This run uses the ASAP7 PDK with modified .lib files. The gates' delay, capacitance and power values were changed, so the results differ from those of the original ASAP7. The other PDK files (.lef, .gds, wire RC) are unchanged.

**src/rtl/hazard_controller.sv**
```systemverilog
// Stall/flush/forward control for the 5-stage pipeline plus mult/div busy sequencing; stalls are zero-latency combinational.
// HI/LO goes valid MD_LATENCY cycles after MdStartE. Optional perf counters are enabled by HAZ_PERF_CNT_EN.
`timescale 1ns/1ps
module hazard_controller #(
  parameter int MD_LATENCY = 32,
  parameter int CNT_W      = 8
) (
  input  logic       CLK,
  input  logic       RST,
  input  logic [4:0] rsD,
  input  logic [4:0] rtD,
  input  logic [4:0] rsE,
  input  logic [4:0] rtE,
  input  logic [4:0] WriteRegE,
  input  logic [4:0] WriteRegM,
  input  logic [4:0] WriteRegW,
  input  logic       RegWriteE,
  input  logic       RegWriteM,
  input  logic       RegWriteW,
  input  logic       MemToRegE,
  input  logic       MemToRegM,
  input  logic       BranchD,
  input  logic       PCSrcD,
  input  logic       JumpD,
  input  logic       MdStartE,
  input  logic       MdUseD,
  output logic        StallF,
  output logic        StallD,
  output logic        FlushD,
  output logic        FlushE,
  output logic        ForwardAD,
  output logic        ForwardBD,
  output logic [1:0]  ForwardAE,
  output logic [1:0]  ForwardBE,
  output logic        MdBusy,
  output logic [31:0] StallCount,
  output logic [31:0] FlushCount
);

  typedef enum logic {IDLE = 1'b0, BUSY = 1'b1} mdState_t;

  mdState_t         mdState;
  logic [CNT_W-1:0] mdCnt;

  logic writeM, writeW, writeE, loadM;
  logic lwStall, brStall, mdStall, stall;

  assign writeE = RegWriteE && (WriteRegE != 5'd0);
  assign writeM = RegWriteM && (WriteRegM != 5'd0);
  assign writeW = RegWriteW && (WriteRegW != 5'd0);
  assign loadM  = MemToRegM && (WriteRegM != 5'd0);

  // MEM result is newer than WB, so it wins when both match.
  always_comb begin
    ForwardAE = 2'b00;
    if (writeM && (WriteRegM == rsE))      ForwardAE = 2'b10;
    else if (writeW && (WriteRegW == rsE)) ForwardAE = 2'b01;
    ForwardBE = 2'b00;
    if (writeM && (WriteRegM == rtE))      ForwardBE = 2'b10;
    else if (writeW && (WriteRegW == rtE)) ForwardBE = 2'b01;
  end

  assign ForwardAD = writeM && (WriteRegM == rsD);
  assign ForwardBD = writeM && (WriteRegM == rtD);

  assign lwStall = MemToRegE && writeE && ((WriteRegE == rsD) || (WriteRegE == rtD));
  assign brStall = BranchD &&
                   ((writeE && ((WriteRegE == rsD) || (WriteRegE == rtD))) ||
                    (loadM  && ((WriteRegM == rsD) || (WriteRegM == rtD))));
  assign mdStall = MdUseD && (mdState == BUSY);
  assign stall   = (lwStall || brStall || mdStall) && !RST;

  assign StallF = stall;
  assign StallD = stall;
  assign FlushE = stall || RST;
  // A stalled branch has not resolved yet, so it must not flush IF/ID.
  assign FlushD = ((PCSrcD || JumpD) && !stall) || RST;
  assign MdBusy = (mdState == BUSY) && !RST;

  always_ff @(posedge CLK) begin
    if (RST) begin
      mdState <= IDLE;
      mdCnt   <= '0;
    end else begin
      case (mdState)
        IDLE: begin
          if (MdStartE) begin
            mdState <= BUSY;
            mdCnt   <= CNT_W'(MD_LATENCY - 1);
          end
        end
        BUSY: begin
          mdCnt <= mdCnt - 1'b1;
          if (mdCnt == CNT_W'(1)) mdState <= IDLE;
        end
        default: mdState <= IDLE;
      endcase
    end
  end

`ifdef HAZ_PERF_CNT_EN
  always_ff @(posedge CLK) begin
    if (RST) begin
      StallCount <= '0;
      FlushCount <= '0;
    end else begin
      if (stall && (StallCount != 32'hFFFF_FFFF))  StallCount <= StallCount + 32'd1;
      if (FlushD && (FlushCount != 32'hFFFF_FFFF)) FlushCount <= FlushCount + 32'd1;
    end
  end
`else
  assign StallCount = 32'd0;
  assign FlushCount = 32'd0;
`endif

endmodule

```
**config.mk**
```make
export PLATFORM = asap7
export DESIGN_NAME = hazard_controller
export DESIGN_NICKNAME = d
export VERILOG_FILES = /design/src/rtl/hazard_controller.sv
export SDC_FILE = /design/constraint.sdc
export NUM_CORES = 1
export LEC_CHECK = 0
export BC_NLDM_LIB_FILES = /design/modified/asap7sc7p5t_AO_RVT_FF_nldm_211120.lib /design/modified/asap7sc7p5t_INVBUF_RVT_FF_nldm_220122.lib /design/modified/asap7sc7p5t_OA_RVT_FF_nldm_211120.lib /design/modified/asap7sc7p5t_SIMPLE_RVT_FF_nldm_211120.lib /design/modified/asap7sc7p5t_SEQ_RVT_FF_nldm_220123.lib
export BUFFER_PORTS_ARGS = -buffer_cell BUFx2_ASAP7_75t_R
export CORE_UTILIZATION = 43
export CORNER = BC
export CTS_CLUSTER_SIZE = 30
export DETAILED_ROUTE_END_ITERATION = 10
export PLACE_DENSITY = 0.82
export SYNTH_ARGS = -nofsm -noshare
export SYNTH_HDL_FRONTEND = slang
export SYNTH_SLANG_ARGS = --single-unit
```
**constraint.sdc**
```tcl
# times in ps, capacitances in fF
create_clock -name CLK -period 150 [get_ports CLK]
set_clock_uncertainty 5 [all_clocks]
set_input_delay 0 -clock CLK [delete_from_list [all_inputs] [get_ports CLK]]
set_output_delay 0 -clock CLK [all_outputs]
set_load 1 [all_outputs]
```
**asap7_excerpts/config.mk**
```make
# Some lines of asap7/config.mk
# A value set with ?= is a default, which the design's own settings replace.
export DONT_USE_CELLS          = *x1p*_ASAP7* *xp*_ASAP7*
export DONT_USE_CELLS          += SDF* ICG*
export IO_PLACER_H             ?= M4
export IO_PLACER_V             ?= M5
export PLACE_DENSITY ?= 0.60
export MIN_ROUTING_LAYER       ?= M2
export MIN_CLK_ROUTING_LAYER   ?= M4
export MAX_ROUTING_LAYER       ?= M7
```
**asap7_excerpts/tech.lef**
```lef
# Some lines of asap7/lef/asap7_tech_1x_201209.lef
LAYER M1
  TYPE ROUTING ;
  DIRECTION VERTICAL ;
  PITCH 0.036 ;
  WIDTH 0.018 ;
END M1
LAYER M2
  TYPE ROUTING ;
  DIRECTION HORIZONTAL ;
  WIDTH 0.018 ;
  PITCH 0.045 0.036 ;
END M2
LAYER M3
  TYPE ROUTING ;
  DIRECTION VERTICAL ;
  PITCH 0.036 ;
  WIDTH 0.018 ;
END M3
LAYER M4
  TYPE ROUTING ;
  DIRECTION HORIZONTAL ;
  PITCH 0.048 ;
  WIDTH 0.024 ;
END M4
LAYER M5
  TYPE ROUTING ;
  DIRECTION VERTICAL ;
  PITCH 0.048 ;
  WIDTH 0.024 ;
END M5
LAYER M6
  TYPE ROUTING ;
  DIRECTION HORIZONTAL ;
  PITCH 0.064 ;
  WIDTH 0.032 ;
END M6
LAYER M7
  TYPE ROUTING ;
  DIRECTION VERTICAL ;
  PITCH 0.064 ;
  WIDTH 0.032 ;
  TYPE ROUTING ;
  DIRECTION VERTICAL ;
END M7
# Some lines of asap7/lef/asap7sc7p5t_28_R_1x_220121a.lef
SITE asap7sc7p5t
  CLASS CORE ;
  SIZE 0.054 BY 0.270 ;
END asap7sc7p5t
```
**asap7_excerpts/setRC.tcl**
```tcl
# Some lines of asap7/setRC.tcl
# kohm/um and fF/um, for estimates until the routed wires are extracted.
set_layer_rc -layer M2 -resistance 4.62311E-02 -capacitance 1.84542E-01
set_layer_rc -layer M3 -resistance 3.63251E-02 -capacitance 1.53955E-01
set_layer_rc -layer M4 -resistance 2.03083E-02 -capacitance 1.89434E-01
set_layer_rc -layer M5 -resistance 1.93005E-02 -capacitance 1.71593E-01
set_layer_rc -layer M6 -resistance 1.18619E-02 -capacitance 1.76146E-01
set_layer_rc -layer M7 -resistance 1.25311E-02 -capacitance 1.47030E-01
set_wire_rc -signal -resistance 3.23151E-02 -capacitance 1.73323E-01
set_wire_rc -clock -resistance 5.13971E-02 -capacitance 1.44549E-01
```
**asap7_excerpts/modified/cells.lib**
```liberty
/* modified .lib (not the original values) */
/* An excerpt, not the whole library; the values are the modified ones that the flow read. Cells:
   for some kinds of gate, the type with the most instances after synthesis of the first run. Some
   cells of the worst setup path after synthesis of the first run are included. Delay tables are
   given for some arcs of that path, cut to the rows and columns near its slews and loads. Of an
   arc's conditions, only those that set its delay on the path are kept. The other tables are
   samples, cut to their first index points. Units and nominal conditions, the same in each file,
   are given once. Everything else is left out. */
/* /design/modified/asap7sc7p5t_AO_RVT_FF_nldm_211120.lib (modified) */
library (asap7sc7p5t_AO_RVT_FF_nldm_211120) {
  delay_model : table_lookup;
  capacitive_load_unit (1,ff);
  leakage_power_unit : "1pW";
  time_unit : "1ps";
  voltage_unit : "1V";
  input_threshold_pct_fall : 50;
  input_threshold_pct_rise : 50;
  nom_voltage : 0.77;
  output_threshold_pct_fall : 50;
  output_threshold_pct_rise : 50;
  slew_lower_threshold_pct_fall : 10;
  slew_lower_threshold_pct_rise : 10;
  slew_upper_threshold_pct_fall : 90;
  slew_upper_threshold_pct_rise : 90;
  lu_table_template (delay_template_7x7_x1) {
    variable_1 : input_net_transition;
    variable_2 : total_output_net_capacitance;
  }
  cell (AO21x1_ASAP7_75t_R) {
    area : 0.08748;
    pin (Y) {
      direction : output;
      function : "(A1 * A2) + (B)";
      timing () {
        related_pin : "B";
        timing_sense : positive_unate;
        timing_type : combinational;
        when : "(!A1 * A2)";
        cell_rise (delay_template_7x7_x1) {
          index_1 ("10, 20");
          index_2 ("0.72, 1.44, 2.88");
          values ( \
            "13.4883, 15.8898, 20.3702", \
            "15.9068, 18.358, 22.8831" \
          );
        }
      }
    }
    pin (A1) {
      direction : input;
      capacitance : 0.626208;
    }
    pin (A2) {
      direction : input;
      capacitance : 0.640515;
    }
    pin (B) {
      direction : input;
      capacitance : 0.640808;
    }
  }
  cell (AO32x1_ASAP7_75t_R) {
    area : 0.11664;
    pin (Y) {
      direction : output;
      function : "(A1 * A2 * A3) + (B1 * B2)";
      timing () {
        related_pin : "B1";
        timing_sense : positive_unate;
        timing_type : combinational;
        when : "(A1 * A2 * !A3 * B2)";
        cell_rise (delay_template_7x7_x1) {
          index_1 ("5, 10, 20");
          index_2 ("0.72, 1.44");
          values ( \
            "19.1895, 22.3588", \
            "20.8884, 24.0511", \
            "23.9304, 27.0874" \
          );
        }
      }
    }
    pin (A1) {
      direction : input;
      capacitance : 0.561492;
    }
    pin (A2) {
      direction : input;
      capacitance : 0.474434;
    }
    pin (A3) {
      direction : input;
      capacitance : 0.522622;
    }
    pin (B1) {
      direction : input;
      capacitance : 0.490768;
    }
    pin (B2) {
      direction : input;
      capacitance : 0.44752;
    }
  }
  cell (AOI211x1_ASAP7_75t_R) {
    area : 0.17496;
    leakage_power () {
      value : 36.5615;
    }
    pin (Y) {
      direction : output;
      function : "(!A1 * !B * !C) + (!A2 * !B * !C)";
    }
    pin (A1) {
      direction : input;
      capacitance : 0.924928;
    }
    pin (A2) {
      direction : input;
      capacitance : 1.00697;
    }
    pin (B) {
      direction : input;
      capacitance : 0.984824;
    }
    pin (C) {
      direction : input;
      capacitance : 1.07028;
    }
  }
}
/* /design/modified/asap7sc7p5t_INVBUF_RVT_FF_nldm_220122.lib (modified) */
library (asap7sc7p5t_INVBUF_RVT_FF_nldm_211120) {
  lu_table_template (delay_template_7x7_x1) {
    variable_1 : input_net_transition;
    variable_2 : total_output_net_capacitance;
  }
  power_lut_template (power_template_7x7_x1) {
    variable_1 : input_transition_time;
    variable_2 : total_output_net_capacitance;
  }
  cell (BUFx2_ASAP7_75t_R) {
    area : 0.0729;
    leakage_power () {
      value : 92.1973;
    }
    pin (Y) {
      direction : output;
      function : "A";
      timing () {
        related_pin : "A";
        timing_sense : positive_unate;
        timing_type : combinational;
        cell_rise (delay_template_7x7_x1) {
          index_1 ("5, 10, 20");
          index_2 ("1.44, 2.88, 5.76");
          values ( \
            "10.0097, 11.8137, 15.0126", \
            "11.2125, 13.0119, 16.2127", \
            "13.344, 15.1322, 18.3249" \
          );
        }
      }
      internal_power () {
        related_pin : "A";
        rise_power (power_template_7x7_x1) {
          index_1 ("5, 10");
          index_2 ("1.44, 2.88, 5.76");
          values ( \
            "0.414565, 0.433484, 0.453564", \
            "0.402156, 0.418629, 0.437745" \
          );
        }
      }
    }
    pin (A) {
      direction : input;
      capacitance : 0.588583;
    }
  }
  cell (INVx1_ASAP7_75t_R) {
    area : 0.04374;
    leakage_power () {
      value : 37.8348;
    }
    pin (Y) {
      direction : output;
      function : "!A";
      timing () {
        related_pin : "A";
        timing_sense : negative_unate;
        timing_type : combinational;
        cell_rise (delay_template_7x7_x1) {
          index_1 ("5, 10, 20");
          index_2 ("0.72, 1.44, 2.88");
          values ( \
            "4.27289, 5.8976, 9.07904", \
            "5.48885, 7.2811, 10.4482", \
            "7.20966, 9.59032, 13.3417" \
          );
        }
      }
    }
    pin (A) {
      direction : input;
      capacitance : 0.492276;
    }
  }
}
/* /design/modified/asap7sc7p5t_OA_RVT_FF_nldm_211120.lib (modified) */
library (asap7sc7p5t_OA_RVT_FF_nldm_211120) {
  lu_table_template (delay_template_7x7_x1) {
    variable_1 : input_net_transition;
    variable_2 : total_output_net_capacitance;
  }
  cell (OA21x2_ASAP7_75t_R) {
    area : 0.10206;
    leakage_power () {
      value : 84.059;
    }
    pin (Y) {
      direction : output;
      function : "(A1 * B) + (A2 * B)";
      timing () {
        related_pin : "A1";
        timing_sense : positive_unate;
        timing_type : combinational;
        cell_rise (delay_template_7x7_x1) {
          index_1 ("5, 10, 20");
          index_2 ("1.44, 2.88, 5.76");
          values ( \
            "12.3085, 14.3, 17.7112", \
            "13.4586, 15.4506, 18.8592", \
            "15.6636, 17.6351, 21.0368" \
          );
        }
      }
    }
    pin (A1) {
      direction : input;
      capacitance : 0.581256;
    }
    pin (A2) {
      direction : input;
      capacitance : 0.609581;
    }
    pin (B) {
      direction : input;
      capacitance : 0.598142;
    }
  }
}
/* /design/modified/asap7sc7p5t_SIMPLE_RVT_FF_nldm_211120.lib (modified) */
library (asap7sc7p5t_SIMPLE_RVT_FF_nldm_250407) {
  lu_table_template (delay_template_7x7) {
    variable_1 : input_net_transition;
    variable_2 : total_output_net_capacitance;
  }
  power_lut_template (power_template_7x7) {
    variable_1 : input_transition_time;
    variable_2 : total_output_net_capacitance;
  }
  cell (AND4x1_ASAP7_75t_R) {
    area : 0.10206;
    pin (Y) {
      direction : output;
      function : "(A * B * C * D)";
      timing () {
        related_pin : "A";
        timing_sense : positive_unate;
        timing_type : combinational;
        cell_rise (delay_template_7x7) {
          index_1 ("20, 40");
          index_2 ("0.72, 1.44, 2.88, 5.76");
          values ( \
            "19.5935, 22.0624, 26.2048, 33.4365", \
            "22.8478, 25.3634, 29.6259, 36.9778" \
          );
        }
      }
      timing () {
        related_pin : "D";
        timing_sense : positive_unate;
        timing_type : combinational;
        cell_rise (delay_template_7x7) {
          index_1 ("10, 20, 40");
          index_2 ("1.44, 2.88, 5.76");
          values ( \
            "21.5189, 25.6779, 32.9004", \
            "22.4131, 26.5688, 33.7946", \
            "23.7095, 27.9337, 35.232" \
          );
        }
      }
    }
    pin (A) {
      direction : input;
      capacitance : 0.460313;
    }
    pin (B) {
      direction : input;
      capacitance : 0.429701;
    }
    pin (C) {
      direction : input;
      capacitance : 0.428478;
    }
    pin (D) {
      direction : input;
      capacitance : 0.441039;
    }
  }
  cell (AND5x1_ASAP7_75t_R) {
    area : 0.11664;
    cell_leakage_power : 45.5171;
    leakage_power () {
      value : 45.5171;
    }
    pin (Y) {
      direction : output;
      function : "(A * B * C * D * E)";
    }
    pin (A) {
      direction : input;
      capacitance : 0.396047;
    }
    pin (B) {
      direction : input;
      capacitance : 0.364727;
    }
    pin (C) {
      direction : input;
      capacitance : 0.363738;
    }
    pin (D) {
      direction : input;
      capacitance : 0.363513;
    }
    pin (E) {
      direction : input;
      capacitance : 0.392284;
    }
  }
  cell (NAND2x1_ASAP7_75t_R) {
    area : 0.08748;
    cell_leakage_power : 64.9903;
    leakage_power () {
      value : 64.9903;
    }
    pin (Y) {
      direction : output;
      function : "(!A) + (!B)";
      timing () {
        related_pin : "A";
        timing_sense : negative_unate;
        timing_type : combinational;
        cell_rise (delay_template_7x7) {
          index_1 ("5, 10");
          index_2 ("0.72, 1.44, 2.88");
          values ( \
            "9.61613, 12.0989, 16.9251", \
            "11.6485, 14.1462, 19.0052" \
          );
        }
      }
    }
    pin (A) {
      direction : input;
      capacitance : 0.722917;
    }
    pin (B) {
      direction : input;
      capacitance : 0.723969;
    }
  }
  cell (NOR2x1_ASAP7_75t_R) {
    area : 0.08748;
    cell_leakage_power : 56.8824;
    leakage_power () {
      value : 56.8824;
    }
    pin (Y) {
      direction : output;
      function : "(!A * !B)";
      timing () {
        related_pin : "A";
        timing_sense : negative_unate;
        timing_type : combinational;
        cell_rise (delay_template_7x7) {
          index_1 ("5, 10");
          index_2 ("0.72, 1.44, 2.88");
          values ( \
            "5.4229, 6.93272, 9.88574", \
            "6.39697, 7.95498, 10.9228" \
          );
        }
      }
    }
    pin (A) {
      direction : input;
      capacitance : 0.729925;
    }
    pin (B) {
      direction : input;
      capacitance : 0.739807;
    }
  }
  cell (OR5x1_ASAP7_75t_R) {
    area : 0.11664;
    cell_leakage_power : 67.157;
    leakage_power () {
      value : 67.157;
    }
    pin (Y) {
      direction : output;
      function : "(A) + (B) + (C) + (D) + (E)";
      timing () {
        related_pin : "A";
        timing_sense : positive_unate;
        timing_type : combinational;
        cell_rise (delay_template_7x7) {
          index_1 ("5, 10, 20");
          index_2 ("0.72, 1.44");
          values ( \
            "12.3118, 14.5115", \
            "13.8719, 16.0713", \
            "16.4526, 18.6756" \
          );
        }
      }
    }
    pin (A) {
      direction : input;
      capacitance : 0.55032;
    }
    pin (B) {
      direction : input;
      capacitance : 0.506804;
    }
    pin (C) {
      direction : input;
      capacitance : 0.50486;
    }
    pin (D) {
      direction : input;
      capacitance : 0.505254;
    }
    pin (E) {
      direction : input;
      capacitance : 0.5448;
    }
  }
  cell (TIELOx1_ASAP7_75t_R) {
    area : 0.04374;
    cell_leakage_power : 1.74409;
    leakage_power () {
      value : 1.74409;
    }
    pin (L) {
      direction : output;
      function : "0";
    }
  }
  cell (XNOR2x2_ASAP7_75t_R) {
    area : 0.16038;
    cell_leakage_power : 199.131;
    leakage_power () {
      value : 199.131;
    }
    pin (Y) {
      direction : output;
      function : "(A * B) + (!A * !B)";
      timing () {
        related_pin : "A";
        timing_sense : non_unate;
        timing_type : combinational;
        cell_rise (delay_template_7x7) {
          index_1 ("5, 10");
          index_2 ("1.44, 2.88");
          values ( \
            "21.15, 23.4628", \
            "22.3285, 24.6468" \
          );
        }
      }
      internal_power () {
        related_pin : "B";
        rise_power (power_template_7x7) {
          index_1 ("5, 10, 20");
          index_2 ("1.44, 2.88");
          values ( \
            "2.1397, 2.17347", \
            "2.11926, 2.15101", \
            "2.10687, 2.13925" \
          );
        }
      }
    }
    pin (A) {
      direction : input;
      capacitance : 1.07142;
    }
    pin (B) {
      direction : input;
      capacitance : 1.0042;
    }
  }
}
/* /design/modified/asap7sc7p5t_SEQ_RVT_FF_nldm_220123.lib (modified) */
library (asap7sc7p5t_SEQ_RVT_FF_nldm_220123) {
  lu_table_template (delay_template_7x7) {
    variable_1 : input_net_transition;
    variable_2 : total_output_net_capacitance;
  }
  power_lut_template (passive_power_template_7x1) {
    variable_1 : input_transition_time;
  }
  cell (DFFHQNx1_ASAP7_75t_R) {
    area : 0.2916;
    leakage_power () {
      value : 99.4607;
    }
    pin (QN) {
      direction : output;
      function : "IQN";
      timing () {
        related_pin : "CLK";
        timing_sense : non_unate;
        timing_type : rising_edge;
        cell_rise (delay_template_7x7) {
          index_1 ("5, 10, 20");
          index_2 ("2.88, 5.76, 11.52");
          values ( \
            "35.7276, 43.3856, 56.7906", \
            "37.0206, 44.6958, 58.1118", \
            "39.2034, 46.8626, 60.2665" \
          );
        }
      }
    }
    pin (CLK) {
      direction : input;
      capacitance : 0.401948;
      internal_power () {
        when : "(!D * !QN)";
        fall_power (passive_power_template_7x1) {
          index_1 ("5, 10, 20");
          values ( \
            "0.773734, 0.767489, 0.76193" \
          );
        }
      }
    }
    pin (D) {
      direction : input;
      capacitance : 0.478439;
    }
    ff (IQN,IQNN) {
      clocked_on : "CLK";
      next_state : "!D";
    }
  }
}
```
(results with the modified .lib)
Cells and area after synthesis of the first run, for the excerpt's cell types
{ "synth_cells_by_type": {"columns": ["cell", "n", "area_um2"], "rows": [
  ["BUFx2", 67, 4.884],
  ["XNOR2x2", 40, 6.415],
  ["DFFHQNx1", 9, 2.624],
  ["AND5x1", 9, 1.050],
  ["INVx1", 9, 0.394],
  ["NOR2x1", 7, 0.612],
  ["OA21x2", 6, 0.612],
  ["AOI211x1", 5, 0.875],
  ["AND4x1", 5, 0.510],
  ["OR5x1", 3, 0.350],
  ["NAND2x1", 3, 0.262],
  ["AO32x1", 1, 0.117],
  ["AO21x1", 1, 0.087],
  ["TIELOx1", 1, 0.044],
  ["other types (10)", 25, 2.697],
  ["all cells", 191, 21.535]
]} }

Slew, load and delay along the worst setup path after synthesis of the first run
Ideal clock, no wire load.
{ "synth_path_start": {"path_type": "register to register", "launch_clock_arrival_ps": 0.0} }
{ "synth_path_arcs": {"columns": ["cell", "arc", "edges", "in_slew_ps", "fanout", "load_cap_fF", "arc_delay_ps", "t_out_ps"], "rows": [
  ["DFFHQNx1", "CLK to QN", "rise to rise", 0.0, 6, 3.73, 36.7, 36.7],
  ["AND4x1", "A to Y", "rise to rise", 25.8, 4, 1.95, 24.5, 61.2],
  ["AND4x1", "D to Y", "rise to rise", 15.4, 2, 1.60, 22.5, 83.7],
  ["AO21x1", "B to Y", "rise to rise", 13.7, 1, 0.49, 13.6, 97.3],
  ["AO32x1", "B1 to Y", "rise to rise", 8.0, 1, 0.48, 19.2, 116.4]
]} }
{ "synth_path_end": {"arrival_time_ps": 116.4, "t_required_ps": 132.0, "setup_slack_ps": 15.6} }

(results with the modified .lib)
==> flow_summary_export.csv, run 1 <==
group,metric,value,unit
run_status,outcome,"complete, no violations",
setup_path,regToRegEndpoint,"mdCnt[5]",
clock_tree,cts_sinks,9,
detailed_routing,drt-pass1-iter-count,2,
synthesis,yosysTopAreaCellShare,29.8,%
sta,worst_slew_pin_slew,36.0,ps
power_and_ir_drop,p_per_area,17600,nW/um^2
detailed_routing,routedWlPerCell,1.57,um
sta,clock.fmax,7530,MHz
synthesis,synth_area_per_cell,0.113,um^2
sta,min_period,133,ps
setup_path,critPathLaunchType,"register",
setup_path,arrival,142,ps
clock_tree,cts_buffer_depth,2,
grt,grtUsageTotal,6.87,%
setup_path,reg2reg_depth,4,
floorplan,initial_core_util,45.4,%
clock_tree,hold_buffers,4,
floorplan,rows,25,
setup_path,cp_slowest_stage_delay,37,ps
sta,setup_tns,0,ps
detailed_routing,drc_errors,0,
hold_path,min_to,"mdState",
sta,max-slew-margin-rel,88.7,%
synthesis,ys_warn_count,1,
synthesis,ys_top_cells_by_area,"XNOR2x2 (30%), BUFx2 (23%), DFFHQNx1 (12%)",
hold_path,min_path_type,"in -> reg",
grt,grt_pass1_wl,722,um
floorplan,boundaryPins,122,
floorplan,die_h,9.08,um
synthesis,synth_area_leader_cell,"XNOR2x2",
place,hpwlAfterDp,428,um
detailed_routing,first_iter_violations,13,
setup_path,cp_slowest_cell,"DFFHQNx1",
sta,finalMaxSlewViolations,0,
layout,n_antenna_cell,0,
synthesis,yosysSeqAreaShare,12.2,%
layout,stdcell_area,25.7,um^2
power_and_ir_drop,p_sw,0.000112,W
grt,grt_pass1_vias,1763,
hold_path,hold_start,"RST",
layout,seqCellArea,2.62,um^2
clock_tree,post-cts-setup-buffer-count,0,
setup_path,worstSetupEndpointType,"register",
detailed_routing,totalWireLength,476,um
power_and_ir_drop,pwr-share-comb,57.3,%
power_and_ir_drop,internal-power,0.000341,W
sta,fin_crit_sh,88.5,%
synthesis,synth_seq_cells,9,
layout,area.growth.synth_to_final,19.6,%
layout,final_core_util,54.3,%
detailed_routing,via_per_inst,5.53,
place,gp_congestion,0.525,
sta,postLayoutSetupSlackWorst,17.2,ps
place,pre_cts_slack,15.0,ps
place,placed_area,25.2,um^2
setup_path,crit_top_cell,"AND4x1",
synthesis,ys_types,24,
detailed_routing,ant_nets,0,
power_and_ir_drop,switching_share,24.6,%
detailed_routing,vias,1682,
floorplan,die_area,82.4,um^2
layout,fillers,265,
synthesis,syn_area,21.5,um^2
clock_tree,clock_latency,21,ps
setup_path,critPathMaxFanout,4,
hold_path,hold_path_depth,5,
floorplan,die_x,9.08,um
grt,overflow,0,
floorplan,core,47.4,um^2
synthesis,netlist_instances,191,
clock_tree,path_clk_slew,9,ps
power_and_ir_drop,power,0.000453,W
setup_path,r2r-start,"mdCnt[3]",
layout,drive_gt1_share,48.0,%
clock_tree,numCtsBuffers,3,
clock_tree,h-tree-depth,1,
setup_path,r2r_slack,17,ps
power_and_ir_drop,vdd_ir_drop_max,3.39,mV
clock_tree,post_cts_resize_count,0,
power_and_ir_drop,p_leak,16.5,nW
power_and_ir_drop,p_clk_share,17.7,%
layout,final_nets,302,
layout,multi_input_area,13.5,um^2
flow_run,cap_violations,0,
setup_path,path_class,"reg -> reg",
grt,grt_max_degree,10,
sta,setup_viol,0,
sta,finalHoldViolCount,0,
place,port-buffer-count,57,
clock_tree,root_buffer,"BUFx2",
clock_tree,cts_tree,"built",
power_and_ir_drop,seq_power_share,25.0,%
setup_path,worst_ep_required_time,159,ps
setup_path,crit_path_cell_trace,"AND4x1, AND4x1, AO21x1, AO32x1",
sta,rsz0062_at_grt,"false",
[area by class of cell]
class | count | share of cell area (%)
Inverter | 9 | 1.53
Multi-Input combinational cell | 104 | 52.4
Tap cell | 50 | 5.66
Timing Repair Buffer | 64 | 18.3
Clock buffer | 3 | 0.849
Sequential cell | 9 | 10.2
Tie cell | 64 | 10.9
Clock inverter | 1 | 0.170
[flip-flops by register name, summed over array words and instances (netlist names)]
signal and cells:
mdState 1, mdCnt 8
[Yosys cell counts]
cell / count
OR5x1: 3
XNOR2x2: 40
OR4x1: 2
AND5x1: 9
DFFHQNx1: 9
AO31x2: 1
BUFx2: 67
NAND2x1: 3
OAI21x1: 5
INVx1: 9
AND2x2: 5
AND3x1: 6
AOI211x1: 5
OR3x1: 2
AO21x1: 1
BUFx3: 1
OA211x2: 1
OA31x2: 1
NOR2x1: 7
AO32x1: 1
TIELOx1: 1
OR4x2: 1
OA21x2: 6
AND4x1: 5
[logic make-up after synthesis]
kind of cell	after synthesis	share of synthesized area [%]
buf+inv	77	24.9
compound gates	21	13.2
flops	9	12.2
simple gates	43	19.7
xor+xnor	40	29.8
other cells	1	0.203
[power groups by stage]
| stage | clock (W) | sequential, W | combinational, W |
|---|---|---|---|
| floorplan | 0 | 0.000116 | 0.000234 |
| global placement | 0 | 0.000115 | 0.000253 |
| detailed placement | 0 | 0.000115 | 0.000254 |
| global route | 0.0000844 | 0.000113 | 0.000268 |
| CTS | 0.0000804 | 0.000113 | 0.000258 |
| finish | 0.0000801 | 0.000113 | 0.000259 |
[layer usage]
| layer | part of all wire [%] | wire, um | vias to the layer above | GRT usage [%] |
|---|---|---|---|---|
| M3 | 40 | 190 | 157 | 11.5 |
| M1 | - | - | 647 | - |
| M2 | 30 | 143 | 798 | 12.7 |
| M6 | 0 | 0 | 0 | 0 |
| M5 | 15 | 71 | 0 | 4.76 |
| M4 | 15 | 70 | 80 | 5.33 |
| M7 | 0 | 0 | - | 0 |
[how the worst max path moves through the flow]
stage,end,from,slack [ps]
after global placement,mdCnt[5],mdCnt[3],17
final,mdCnt[5],mdCnt[3],17
after CTS,mdCnt[5],mdCnt[3],18
after detailed placement,mdCnt[5],mdCnt[3],15
after global routing,mdCnt[5],mdCnt[3],14
after floorplan,mdCnt[5],mdCnt[1],16
[worst max-delay path, delay by kind of cell (launching register included)]
kind             cells  cell delay, ps
AO/OA/AOI/OAI        2              34
flip-flops           1              37
AND/OR/NAND/NOR      2              49
[layout by cell type (no fill, tap or decap), types with 2 or more instances in the layout]
master     n
TIELOx1   64
BUFx2     64
XNOR2x2   40
INVx1     10
AND5x1     9
DFFHQNx1   9
NOR2x1     7
OA21x2     6
AND3x1     6
AND2x2     5
AND4x1     5
OAI21x1    5
AOI211x1   5
OR5x1      3
NAND2x1    3
BUFx3      3
OR4x1      2
OR3x1      2
[metrics by stage]
step                      std cells  hold slack [ps]
after global routing            304             8.74
after detailed placement        296             8.71
final                           304             7.94
after CTS                       304             7.27
after global placement          296             8.32
after floorplan                 254             6.22
(Power assumes the default switching activity.)
==> inputs of run 2 (changes only) <==
--- a/config.mk
+++ b/config.mk
@@ -11,7 +11,7 @@
 export CORNER = BC
 export CTS_CLUSTER_SIZE = 30
 export DETAILED_ROUTE_END_ITERATION = 10
-export PLACE_DENSITY = 0.82
+export PLACE_DENSITY = 0.79
 export SYNTH_ARGS = -nofsm -noshare
 export SYNTH_HDL_FRONTEND = slang
 export SYNTH_SLANG_ARGS = --single-unit
(results with the modified .lib)
==> flow_summary_export.csv, run 2 (synthesis results as in run 1) <==
group,metric,value,unit
run_status,outcome,"complete, no violations",
setup_path,crit_top_cell,"AND4x1",
grt,grtUsagem3,12.4,%
setup_path,reg2reg_depth,4,
sta,rsz0062_at_grt,"false",
detailed_routing,drt-pass1-iter-count,2,
place,port-buffer-count,57,
sta,finalHoldViolCount,0,
clock_tree,h-tree-depth,1,
setup_path,crit_path_cell_trace,"AND4x1, AND4x1, AO21x1, AO32x1",
layout,drive_gt1_share,47.8,%
clock_tree,cts_tree,"built",
layout,final_nets,301,
floorplan,initial_core_util,45.4,%
setup_path,critPathLaunchType,"register",
grt,grt_busiest_layer,"M3",
sta,hold_ws,2.25,ps
setup_path,worstSetupEndpointType,"register",
floorplan,die_h,9.08,um
grt,grtUsageTotal,6.75,%
clock_tree,root_buffer,"BUFx2",
detailed_routing,vias,1665,
grt,m2_usage,11.2,%
layout,largest_reg_flops,8,
place,pre_cts_slack,15.0,ps
floorplan,die_area,82.4,um^2
hold_path,hold_start,"RST",
layout,final_cell_mix,"TIELOx1 (64), BUFx2 (63), XNOR2x2 (40)",
layout,top_regs,"mdCnt (8), mdState (1)",
clock_tree,cts_sinks,9,
floorplan,die_x,9.08,um
grt,grt_use_m4,5.74,%
clock_tree,cts_buffer_depth,2,
setup_path,regToRegEndpoint,"mdCnt[5]",
layout,fillers,287,
sta,setup_tns,0,ps
sta,postLayoutSetupSlackWorst,18.0,ps
power_and_ir_drop,p_per_area,17600,nW/um^2
clock_tree,post_cts_resize_count,0,
grt,grt_pass1_vias,1754,
setup_path,worst_ep_required_time,159,ps
grt,grt_max_degree,10,
layout,area.growth.synth_to_final,19.2,%
clock_tree,post-cts-setup-buffer-count,0,
detailed_routing,drc_errors,0,
sta,worst_slew_pin_slew,35.0,ps
hold_path,hold_path_depth,4,
place,gp_congestion,0.521,
detailed_routing,routedWlPerCell,1.58,um
setup_path,r2r-start,"mdCnt[3]",
sta,max-slew-margin-rel,89.1,%
sta,setup_viol,0,
sta,clock.fmax,7580,MHz
layout,multi_input_area,13.5,um^2
layout,seqCellArea,2.62,um^2
detailed_routing,ant_nets,0,
detailed_routing,totalWireLength,478,um
sta,finalMaxSlewViolations,0,
layout,n_antenna_cell,0,
clock_tree,numCtsBuffers,3,
detailed_routing,first_iter_violations,15,
detailed_routing,via_per_inst,5.50,
hold_path,min_to,"mdCnt[0]",
clock_tree,path_clk_slew,9,ps
setup_path,cp_slowest_cell,"DFFHQNx1",
sta,fin_crit_sh,88.0,%
layout,layout_commonest_cell,"TIELOx1",
layout,top_register,"mdCnt",
sta,min_period,132,ps
layout,final_core_util,54.2,%
setup_path,arrival,141,ps
floorplan,boundaryPins,122,
floorplan,core,47.4,um^2
setup_path,cp_slowest_stage_delay,37,ps
power_and_ir_drop,p_leak,16.4,nW
setup_path,r2r_slack,18,ps
flow_run,cap_violations,0,
hold_path,min_path_type,"in -> reg",
clock_tree,clock_latency,21,ps
grt,grt_pass1_wl,706,um
grt,overflow,0,
layout,fin_cells,303,
setup_path,critPathMaxFanout,4,
floorplan,rows,25,
place,hpwlAfterDp,435,um
place,dp_cells,296,
clock_tree,hold_buffers,3,
power_and_ir_drop,vdd_ir_drop_max,2.77,mV
setup_path,path_class,"reg -> reg",
-- run 2: cell count changes in the layout (fill, tap and decap cells not counted), sizes merged --
cell  change
BUF       -1
-- run 2: area by class of cell --
type,count,area share [%]
Multi-Input combinational cell,104,52.6
Timing Repair Buffer,63,18.1
Clock inverter,1,0.170
Tap cell,50,5.68
Clock buffer,3,0.852
Sequential cell,9,10.2
Inverter,9,1.53
Tie cell,64,10.9
-- run 2: through the flow --
stage / instance area (um^2) / total power [W]
final: 25.7 / 0.000453
after global routing: 25.7 / 0.000465
after CTS: 25.7 / 0.000451
after detailed placement: 25.2 / 0.000370
after global placement: 25.2 / 0.000368
after floorplan: 24.3 / 0.000350
-- run 2: critical path: cells and delay by family (launching register included) --
kind | cells | cell delay, ps
DFF | 1 | 37
and+or+nand+nor | 2 | 48
AOI/OAI and AO/OA | 2 | 34
-- run 2: where the power goes --
| part | internal [W] | switching (W) |
|---|---|---|
| clock | 0.0000519 | 0.0000288 |
| combinational | 0.000182 | 0.0000777 |
| sequential | 0.000107 | 0.00000612 |
-- run 2: worst max-delay path by stage --
stage               startpoint  endpoint  slack [ps]  cells after the start
floorplan             mdCnt[1]  mdCnt[5]          16                      4
global placement      mdCnt[3]  mdCnt[5]          17                      4
detailed placement    mdCnt[3]  mdCnt[5]          15                      4
CTS                   mdCnt[3]  mdCnt[5]          19                      4
global route          mdCnt[3]  mdCnt[5]          14                      4
finish                mdCnt[3]  mdCnt[5]          18                      4
-- run 2: routing by layer --
layer	wire length, um	vias to the layer above
M1	-	645
M2	136	778
M3	199	167
M4	76	75
M5	65	0
M6	0	0
M7	0	-
==> inputs of run 3 (changes only) <==
--- a/config.mk
+++ b/config.mk
@@ -9,8 +9,9 @@
 export BUFFER_PORTS_ARGS = -buffer_cell BUFx2_ASAP7_75t_R
 export CORE_UTILIZATION = 43
 export CORNER = BC
-export CTS_CLUSTER_SIZE = 30
+export CTS_CLUSTER_SIZE = 40
 export DETAILED_ROUTE_END_ITERATION = 10
+export MAX_ROUTING_LAYER = M5
 export PLACE_DENSITY = 0.79
 export SYNTH_ARGS = -nofsm -noshare
 export SYNTH_HDL_FRONTEND = slang
(results with the modified .lib)
==> flow_summary_export.csv, run 3 (synthesis results as in run 1) <==
group,metric,value,unit
run_status,outcome,"complete, no violations",
sta,fin_crit_sh,88.5,%
detailed_routing,first_iter_violations,8,
place,pre_cts_slack,14.3,ps
grt,grtUsageTotal,8.67,%
grt,grt_max_degree,10,
setup_path,critPathLaunchType,"register",
sta,postLayoutSetupSlackWorst,17.3,ps
layout,seqCellArea,2.62,um^2
detailed_routing,vias,1689,
floorplan,initial_core_util,45.4,%
clock_tree,numCtsBuffers,3,
layout,fillers,263,
layout,n_antenna_cell,0,
sta,rsz0062_at_grt,"false",
sta,setup_tns,0,ps
hold_path,min_path_type,"in -> reg",
setup_path,path_class,"reg -> reg",
setup_path,arrival,142,ps
detailed_routing,drc_errors,0,
layout,largest_reg_flops,8,
detailed_routing,totalWireLength,467,um
layout,drive_gt1_share,48.2,%
floorplan,die_area,82.4,um^2
layout,multi_input_area,13.5,um^2
place,port-buffer-count,57,
clock_tree,post-cts-setup-buffer-count,0,
floorplan,die_h,9.08,um
power_and_ir_drop,vdd_ir_drop_max,3.22,mV
clock_tree,cts_sinks,9,
place,hpwlAfterDp,430,um
sta,max-slew-margin-rel,89.0,%
floorplan,core,47.4,um^2
setup_path,critPathMaxFanout,4,
clock_tree,cts_buffer_depth,2,
sta,worst_slew_pin_slew,35.2,ps
clock_tree,clock_latency,22,ps
clock_tree,cts_tree,"built",
layout,area.growth.synth_to_final,19.6,%
grt,grt_pass1_wl,699,um
floorplan,die_x,9.08,um
setup_path,worstSetupEndpointType,"register",
floorplan,boundaryPins,122,
detailed_routing,ant_nets,0,
power_and_ir_drop,p_leak,16.5,nW
grt,overflow,0,
clock_tree,root_buffer,"BUFx2",
layout,final_nets,301,
detailed_routing,routedWlPerCell,1.54,um
sta,finalHoldViolCount,0,
layout,final_cell_mix,"TIELOx1 (64), BUFx2 (63), XNOR2x2 (40)",
sta,clock.fmax,7540,MHz
layout,layout_commonest_cell,"TIELOx1",
grt,grt_pass1_vias,1749,
setup_path,worst_ep_required_time,159,ps
sta,min_period,133,ps
clock_tree,path_clk_slew,10,ps
sta,finalMaxSlewViolations,0,
detailed_routing,via_per_inst,5.57,
detailed_routing,drt-pass1-iter-count,3,
layout,fin_cells,303,
layout,final_core_util,54.3,%
layout,top_register,"mdCnt",
floorplan,rows,25,
layout,top_regs,"mdCnt (8), mdState (1)",
sta,hold_ws,1.63,ps
clock_tree,h-tree-depth,1,
flow_run,cap_violations,0,
power_and_ir_drop,p_per_area,18700,nW/um^2
place,dp_cells,296,
sta,setup_viol,0,
place,gp_congestion,0.582,
==> run 3: changes by cell type in the layout (fill, tap and decap cells not counted), sizes merged <==
cell and change:
INV -1, BUF +1
==> run 3: layer usage <==
layer / wire length [um] / track usage, % / vias up
M5: 60 / 4.06 / 0
M3: 196 / 11.8 / 164
M4: 56 / 3.72 / 83
M6: 0 / - / 0
M1: - / - / 645
M2: 154 / 13.4 / 797
M7: 0 / - / -
==> run 3: final timing paths <==
path / from / endpoint / slack [ps] / cells after the start
setup / recovery: mdCnt[3] / mdCnt[5] / 17 / 4
hold / removal: RST / mdCnt[0] / 2 / 4
setup reg to reg: mdCnt[3] / mdCnt[5] / 17 / 4
hold reg to reg: mdCnt[3] / mdCnt[3] / 34 / 2
==> run 3: per-stage QoR <==
stage          instance area [um^2]  power [W]
3_3_place_gp                   25.2   0.000368
6_report                       25.7   0.000481
4_1_cts                        25.7   0.000479
3_5_place_dp                   25.2   0.000369
2_1_floorplan                  24.3   0.000350
5_1_grt                        25.7   0.000493
==> run 3: report_power, final <==
part           internal [W]  switching (W)
Clock             0.0000789      0.0000306
Combinational      0.000182      0.0000769
Sequential         0.000106     0.00000618
Total              0.000367       0.000114
==> run 3: timing repair <==
item / in CTS / in global routing
gates resized for setup: 0 / 0
hold buffers: 3 / 0
endpoints found under the hold margin: 6 / 0
==> run 3: layout make-up <==
| cell class | instances | area share, % |
|---|---|---|
| multi-input combinational | 104 | 52.4 |
| timing repair buffer | 63 | 18.0 |
| tie | 64 | 10.9 |
| sequential | 9 | 10.2 |
| tap | 50 | 5.66 |
| inverter | 9 | 1.53 |
| clock buffer | 4 | 1.30 |
==> run 3: worst max-delay path, cell delays in order, from the launching register on <==
cell and delay [ps]:
DFFHQNx1 37, AND4x1 25, AND4x1 23, AO21x1 14
AO32x1 20
